File: config.mk
export PLATFORM = ihp-sg13g2
export DESIGN_NAME = alu_mul_sequencer
export DESIGN_NICKNAME = d
export VERILOG_FILES = /design/src/rtl/alu_mul_sequencer.sv
export SDC_FILE = /design/constraint.sdc
export NUM_CORES = 1
export LEC_CHECK = 0
export ABC_AREA = 1
export BUFFER_PORTS_ARGS = -buffer_cell sg13g2_buf_2
export CORE_MARGIN = 20
export CORE_UTILIZATION = 40
export DETAILED_ROUTE_END_ITERATION = 10
export PLACE_DENSITY_LB_ADDON = 0.08
export REMOVE_ABC_BUFFERS = 1
export SYNTH_ARGS = -nofsm -noshare
export SYNTH_HDL_FRONTEND = slang
export SYNTH_SLANG_ARGS = --single-unit
File: constraint.sdc
create_clock -name clk -period 4 [get_ports clk]
set_input_delay 0.4 -clock clk [delete_from_list [all_inputs] [get_ports clk]]
set_output_delay 0.4 -clock clk [all_outputs]
set_load 0.05 [all_outputs]
File: src/rtl/alu_mul_sequencer.sv
// alu_mul_sequencer: iterative unsigned shift-add multiplier that borrows an
// external ALU (add mode) for one add per multiplier bit and returns the full
// 2*size-bit product over a valid/ready response channel.
module alu_mul_sequencer #(
  parameter int         size    = 32,
  parameter logic [2:0] SEL_ADD = 3'b000
) (
  input  logic            clk,
  input  logic            reset,
  input  logic            req_valid,
  output logic            req_ready,
  input  logic [size-1:0] req_a,
  input  logic [size-1:0] req_b,
  output logic            rsp_valid,
  input  logic            rsp_ready,
  output logic [size-1:0] rsp_hi,
  output logic [size-1:0] rsp_lo,
  output logic            busy,
  output logic [size-1:0] alu_a,
  output logic [size-1:0] alu_b,
  output logic [2:0]      alu_sel,
  input  logic [size-1:0] alu_s,
  input  logic            alu_c
);

  localparam int CW = $clog2(size) + 1;
  localparam logic [CW-1:0] LAST = CW'(size - 1);

  typedef enum logic [1:0] {IDLE, RUN, DONE} state_t;

  state_t            state;
  logic [size-1:0]   mcand;
  logic [size-1:0]   acc;
  logic [size-1:0]   mplr;
  logic [CW-1:0]     cnt;

  // Control FSM plus shift-add datapath; handshake flags are registered
  // alongside the state so they change on the same edge as the state.
  always_ff @(posedge clk or posedge reset) begin
    if (reset) begin
      state     <= IDLE;
      mcand     <= '0;
      acc       <= '0;
      mplr      <= '0;
      cnt       <= '0;
      req_ready <= 1'b1;
      rsp_valid <= 1'b0;
      busy      <= 1'b0;
    end else begin
      case (state)
        IDLE: begin
          if (req_valid) begin
            mcand     <= req_a;
            mplr      <= req_b;
            acc       <= '0;
            cnt       <= '0;
            state     <= RUN;
            req_ready <= 1'b0;
            busy      <= 1'b1;
          end
        end
        RUN: begin
          // The ALU carry becomes the new top bit of acc, so nothing is lost
          // on the right shift; the sum's LSB drops into the product low half.
          acc  <= {alu_c, alu_s[size-1:1]};
          mplr <= {alu_s[0], mplr[size-1:1]};
          cnt  <= cnt + 1'b1;
          if (cnt == LAST) begin
            state     <= DONE;
            rsp_valid <= 1'b1;
          end
        end
        DONE: begin
          if (rsp_ready) begin
            state     <= IDLE;
            rsp_valid <= 1'b0;
            busy      <= 1'b0;
            req_ready <= 1'b1;
          end
        end
        default: begin
          state     <= IDLE;
          rsp_valid <= 1'b0;
          busy      <= 1'b0;
          req_ready <= 1'b1;
        end
      endcase
    end
  end

  // ALU operands: only driven during RUN so the shared ALU sees zeros otherwise.
  always_comb begin
    alu_a = '0;
    alu_b = '0;
    if (state == RUN) begin
      alu_a = acc;
      alu_b = mplr[0] ? mcand : '0;
    end
  end

  assign alu_sel = SEL_ADD;
  assign rsp_hi  = acc;
  assign rsp_lo  = mplr;

endmodule

==> results.json, run 1 <==
{
  "wirelength_metal2_mm": 12.5,
  "maxCapViolCount": 0,
  "grt-ovfl-total": 0,
  "vias_per_cell": 5.31,
  "vias": 4247,
  "row_count": 39,
  "p_clk_frac": 0.162,
  "fin_skew_ps": 1.73,
  "gp_congestion": 0.583,
  "wl_mm": 22.2,
  "ant_nets": 0,
  "grtUsageTotal": 0.0807,
  "worstPathArrival_ps": 2190,
  "grt_setup_unrepaired": "false",
  "drc": 0,
  "synth_area_leaders": "dfrbpq_1 58%, o21ai_1 6.7%, mux2_1 6.2%",
  "ys_seq_area_frac": 0.580,
  "pin_count": 235,
  "tightest_slew_ps": 328,
  "max-vdd-ir-drop_mv": 9.91,
  "drv_fanout": 1,
  "clkTransAtPathRegs_ps": 30,
  "slew_headroom": 0.869,
  "cts-root-buf": "buf_8",
  "drive_above_1_share": 0.318,
  "worstPathCellList": "inv_2 -> nor2_1 -> buf_1 -> buf_1 -> buf_1 -> buf_1 -> buf_1 -> buf_1 -> buf_1 -> buf_1 -> nand2_1 -> o21ai_1",
  "cts_hold_buf": 0,
  "sequentialPowerShare": 0.414,
  "wl_metal3_mm": 9.55,
  "area_growth_syn_to_layout_pct": 32.0,
  "internal-power_w": 0.00348,
  "fin_crit_sh": 0.508,
  "initial_core_util": 0.409,
  "critPathMaxStageDelay_ps": 200,
  "crit_type": "register to register",
  "violations": "fanout limit",
  "grt_pass1_vias": 4671,
  "powerDensity_nw_per_um2": 467,
  "setup_violations": 0,
  "worstPathMaxFanout": 8,
  "insertion_delay_ps": 290,
  "grt_pass1_wl_mm": 32.8,
  "p_comb_frac": 0.423,
  "netlist.area_leader.share": 0.580,
  "n_fill_cell": 1270,
  "grt_max_degree": 17,
  "max_freq_mhz": 492,
  "nets": 898,
  "first_pass_iters": 4,
  "cts_resized": 0,
  "crit_required_ps": 4160,
  "multi_input_area_um2": 3050,
  "synth_area_um2": 9030,
  "drt-initial-drc-count": 140,
  "cts_tree": "done",
  "cpMostUsedCell": "buf_1",
  "dp_hpwl_mm": 18.4,
  "portBuffers": 231,
  "startpoint_type": "register",
  "antenna_cells": 0,
  "utilization": 0.540,
  "cts_num_sinks": 107,
  "p_sw_frac": 0.374,
  "regArea_um2": 5240,
  "cts_setup_buffers": 0,
  "synth_top_area_cell": "dfrbpq_1",
  "core_um2": 22100,
  "synth.avg_cell_area_um2": 17.5,
  "p_leak_nw": 709,
  "yosysWarnings": 1,
  "synth-main-ff-cell": "dfrbpq_1",
  "ys_ff_latch": 107,
  "wl_metal4_um": 142,
  "synthCells": 517,
  "tap_cells": 0,
  "switchingPower_w": 0.00208,
  "dpl_cell_area_um2": 11100,
  "cp-end-kind": "register",
  "hold_class": "primary input to register",
  "postLayoutCellArea_um2": 11900,
  "antenna_found_initial": 0,
  "fp.dieArea_um2": 36200,
  "cts_buffers": 17,
  "hold_viol": 0,
  "cp_slowest_cell": "dfrbpq_1",
  "wl_per_cell_um": 27.7,
  "outcome": "finished with violations",
  "die_h_um": 190,
  "die_width_um": 190,
  "period_minus_slack_ps": 2030,
  "yosysUniqueCellTypes": 20,
  "cts_buffer_depth": 2,
  "htree_levels": 4,
  "maxSlewViolCount": 0
}
==> cells in the final DEF (no fill, tap or decap) <==
cell | synthesis | layout
buf_1 | 3 | 64
mux2_1 | 31 | 31
nand3_1 | 4 | 4
nor2_1 | 69 | 69
dfrbpq_1 | 107 | 107
inv_2 | 2 | 2
inv_1 | 46 | 51
a21oi_1 | 44 | 44
nand2b_1 | 33 | 33
a221oi_1 | 2 | 2
buf_2 | 17 | 231
tielo | 1 | 3
nand2_1 | 39 | 39
buf_16 | 0 | 16
nand2_2 | 3 | 3
nor2b_2 | 1 | 1
nor3_1 | 1 | 1
nor2b_1 | 31 | 31
o21ai_1 | 67 | 67
buf_8 | 6 | 1
==> power groups by stage <==
| stage | registers, W | logic [W] | clock network [W] |
|---|---|---|---|
| 5_1_grt | 0.00235 | 0.00253 | 0.000959 |
| 3_5_place_dp | 0.00232 | 0.00237 | 0 |
| 6_report | 0.00231 | 0.00235 | 0.000903 |
| 4_1_cts | 0.00231 | 0.00238 | 0.000920 |
| 2_1_floorplan | 0.00276 | 0.00125 | 0 |
| 3_3_place_gp | 0.00231 | 0.00235 | 0 |
==> critical path, delay by kind of cell, from the launching register on <==
family	cells	cell delay, ps
buf+inv	9	1350
simple gates	2	280
flops	1	200
compound gates	1	50
==> area by class of cell <==
type | instances | share of cell area
tie cells | 3 | 0.00183
inverters | 48 | 0.0222
multi-input cells | 325 | 0.256
clock inverters | 5 | 0.00228
flip-flops and latches | 107 | 0.440
clock buffers | 17 | 0.0629
repair buffers | 295 | 0.215
==> final timing paths <==
path	cells past startpoint	to	from	slack, ps
setup / recovery	12	rsp_hi[1]	state[0]	1970
max in group asynchronous	6	mcand[10]	reset	2580
hold reg to reg	2	rsp_valid	rsp_valid	290
min in group asynchronous	2	rsp_hi[24]	reset	410
setup reg to reg	12	rsp_hi[1]	state[0]	1970
hold / removal	3	rsp_hi[18]	alu_s[19]	270
==> Yosys cell counts (3+ instances only) <==
library cell	count
nor2_1	69
buf_8	6
buf_4	10
o21ai_1	67
nand2_1	39
buf_1	3
a21oi_1	44
nand2_2	3
nor2b_1	31
nand2b_1	33
buf_2	17
mux2_1	31
inv_1	46
dfrbpq_1	107
nand3_1	4
==> through the flow <==
step | cells | setup slack (ps) | TNS, ps | hold WS [ps] | total power (W)
floorplan | 483 | -171 | -5470 | 265 | 0.00400
global placement | 778 | 2140 | 0 | 285 | 0.00466
detailed placement | 778 | 2000 | 0 | 280 | 0.00469
CTS | 800 | 1960 | 0 | 247 | 0.00561
global route | 800 | 1770 | 0 | 249 | 0.00584
finish | 800 | 1970 | 0 | 267 | 0.00556
==> sequential cells by signal, summed over array words and instances, names as in the netlist <==
register	cells
busy	1
rsp_valid	1
cnt	6
req_ready	1
state	2
rsp_hi	32
rsp_lo	32
mcand	32
==> cell families (layout without fill, tap and decap cells) <==
logic type,count (synthesis),after routing,synth area share
other,1,3,0.000804
AND/OR/NAND/NOR,181,181,0.161
multiplexers,31,31,0.0623
flip-flops,107,107,0.580
AO/OA/AOI/OAI,113,113,0.115
buffers and inverters,84,365,0.0806
==> metal layers <==
layer	up-vias	track usage	share of wire
Metal5	-	0	0
Metal3	31	0.124	0.43
Metal1	2301	-	-
Metal4	0	0	0.0064
Metal2	1915	0.208	0.56
Power figures use the tool's default switching activity.
==> inputs of run 2 (changes only) <==
--- a/config.mk
+++ b/config.mk
@@ -5,7 +5,7 @@
 export SDC_FILE = /design/constraint.sdc
 export NUM_CORES = 1
 export LEC_CHECK = 0
-export ABC_AREA = 1
+export ABC_AREA = 0
 export BUFFER_PORTS_ARGS = -buffer_cell sg13g2_buf_2
 export CORE_MARGIN = 20
 export CORE_UTILIZATION = 40
==> constraint.sdc (replaced) <==
create_clock -name clk -period 2.1 [get_ports clk]
set_input_delay 0.21 -clock clk [delete_from_list [all_inputs] [get_ports clk]]
set_output_delay 0.21 -clock clk [all_outputs]
set_load 0.05 [all_outputs]
==> results.json, run 2 <==
{
  "p_leak_nw": 754,
  "cts_buffers": 17,
  "portBuffers": 231,
  "fin_skew_ps": 2.39,
  "drc": 0,
  "grt_pass1_wl_mm": 31.2,
  "cts_num_sinks": 107,
  "cp_slowest_cell": "nor2b_2",
  "reg2regPathDepth": 6,
  "tns_ps": 0,
  "max-vdd-ir-drop_mv": 6.16,
  "drive_above_1_share": 0.364,
  "row_count": 39,
  "power_w": 0.00987,
  "tightest_slew_ps": 303,
  "violations": "fanout limit",
  "ant_nets": 0,
  "cp-end-kind": "output pin",
  "mostFrequentLayoutCells": "233 x buf_2, 107 x dfrbpq_1, 98 x mux2_1",
  "die_width_um": 194,
  "insertion_delay_ps": 290,
  "r2r_slack_ps": 680,
  "initial_core_util": 0.418,
  "crit_buf_inv": 4,
  "n_fill_cell": 1243,
  "htree_levels": 4,
  "tap_cells": 0,
  "worstPathArrival_ps": 1660,
  "dp.cells": 674,
  "cts_buffer_depth": 2,
  "layout_commonest_cell": "buf_2",
  "yosysWarnings": 1,
  "startpoint_type": "register",
  "vias": 3730,
  "maxSlewViolCount": 0,
  "critPathMaxStageDelay_ps": 290,
  "clkTransAtPathRegs_ps": 30,
  "antenna_cells": 0,
  "grt_max_degree": 17,
  "slew_headroom": 0.879,
  "fin_crit_sh": 0.888,
  "drv_fanout": 1,
  "drt-initial-drc-count": 131,
  "synth_area_um2": 9460,
  "dp_hpwl_mm": 17.7,
  "min_path_cells": 2,
  "wl_mm": 21.1,
  "crit_type": "register to output pin",
  "grt-ovfl-total": 0,
  "cts_resized": 0,
  "netlist.area_leader.share": 0.554,
  "yosysUniqueCellTypes": 26,
  "period_minus_slack_ps": 1870,
  "nets": 794,
  "synth_top_area_cell": "dfrbpq_1",
  "hold_viol": 0,
  "cts_setup_buffers": 0,
  "die_h_um": 194,
  "synth_area_leaders": "dfrbpq_1 55%, mux2_1 19%, and2_1 9.3%",
  "worstPathMaxFanout": 8,
  "final_cell_count_no_fill": 696,
  "hold_ws_ps": 106,
  "grtUsageTotal": 0.0748,
  "gp_congestion": 0.619,
  "wl_per_cell_um": 30.3,
  "yosysMostFrequentCell": "dfrbpq_1",
  "cp_top_family": "buffers and inverters",
  "cts_hold_buf": 0,
  "ys_ff_latch": 107,
  "fp.dieArea_um2": 37500,
  "ys_seq_area_frac": 0.554,
  "min_to": "mcand[30]",
  "powerDensity_nw_per_um2": 818,
  "hp-start": "req_a[30]",
  "vias_per_cell": 5.36,
  "synth.avg_cell_area_um2": 22.6,
  "regArea_um2": 5240,
  "setup_violations": 0,
  "crit_required_ps": 1890,
  "antenna_found_initial": 0,
  "r2r_start": "state[0]",
  "grt_pass1_vias": 4317,
  "hold_class": "primary input to register",
  "synth_common_cells": "107 x dfrbpq_1, 98 x mux2_1, 97 x and2_1",
  "outcome": "finished with violations",
  "multi_input_area_um2": 3470,
  "r2r_end": "rsp_hi[8]",
  "grt_setup_unrepaired": "false",
  "max_freq_mhz": 536,
  "cts-root-buf": "buf_8",
  "maxCapViolCount": 0,
  "cpMostUsedCell": "buf_1",
  "core_um2": 22600,
  "synth-main-ff-cell": "dfrbpq_1",
  "pin_count": 235,
  "cts_tree": "done",
  "area_growth_syn_to_layout_pct": 27.5,
  "first_pass_iters": 4,
  "worstPathCellList": "nor2b_2 -> buf_1 -> buf_1 -> buf_1 -> and2_1 -> buf_2",
  "synthCells": 419
}
run 2: cell count changes in the layout (fill, tap and decap cells not counted), sizes merged, moves of 7 or more:
| cell | previous run | this run |
|---|---|---|
| a21o | 0 | 32 |
| a21oi | 44 | 2 |
| and2 | 0 | 97 |
| buf | 312 | 305 |
| inv | 53 | 11 |
| mux2 | 31 | 98 |
| nand2 | 42 | 2 |
| nand2b | 33 | 6 |
| nor2 | 69 | 3 |
| nor2b | 32 | 4 |
| o21ai | 67 | 13 |
run 2: per-layer routing:
layer,share of wire,wire (um),track usage,vias to the layer above
Metal2,0.51,10700,0.171,1681
Metal1,-,-,-,2038
Metal4,0.0017,36,0,0
Metal5,0,0,0,-
Metal3,0.49,10400,0.132,11
run 2: worst max path at each step:
| stage | from | endpoint | slack [ps] | cells past startpoint |
|---|---|---|---|---|
| 2_1_floorplan | reset | busy | -160 | 1 |
| 3_3_place_gp | state[0] | alu_a[24] | 590 | 6 |
| 3_5_place_dp | state[0] | alu_a[8] | 530 | 6 |
| 4_1_cts | state[0] | alu_a[8] | 200 | 6 |
| 5_1_grt | state[0] | alu_a[24] | 60 | 6 |
| 6_report | state[0] | alu_a[8] | 230 | 6 |
run 2: power by group:
group / internal (W) / total (W) / switching [W]
Sequential: 0.00387 / 0.00422 / 0.000355
Clock: 0.00115 / 0.00172 / 0.000570
Combinational: 0.00150 / 0.00393 / 0.00243
run 2: worst register-to-register path: stages (launching register included):
cell and delay, ps:
dfrbpq_1 270, nor2b_2 290, buf_1 220, buf_1 170, buf_1 160, and2_1 120
a21o_1 70
run 2: cell type report:
| class | instances | area share |
|---|---|---|
| clock buffer | 17 | 0.0621 |
| clock inverter | 5 | 0.00226 |
| inverter | 6 | 0.00271 |
| multi-input combinational | 270 | 0.287 |
| sequential | 107 | 0.435 |
| tie | 3 | 0.00181 |
| timing repair buffer | 288 | 0.209 |
run 2: cell families (layout without fill, tap and decap cells):
kind of cell              Yosys count  in the layout  share of synthesized area
and+or+nand+nor                   124            124                      0.120
DFF                               107            107                      0.554
muxes                              98             98                      0.188
AOI/OAI and AO/OA                  47             47                     0.0574
buffers and inverters              41            316                     0.0785
other                               1              3                   0.000767
xor gates and xnor gates            1              1                    0.00153
run 2: through the flow:
step	worst slack (ps)	util	cell area, um2
after floorplan	-156	-	8760
after CTS	196	0.533	12100
after detailed placement	528	0.498	11300
after global placement	589	0.498	11300
after global routing	62.1	0.533	12100
final	235	0.533	12100
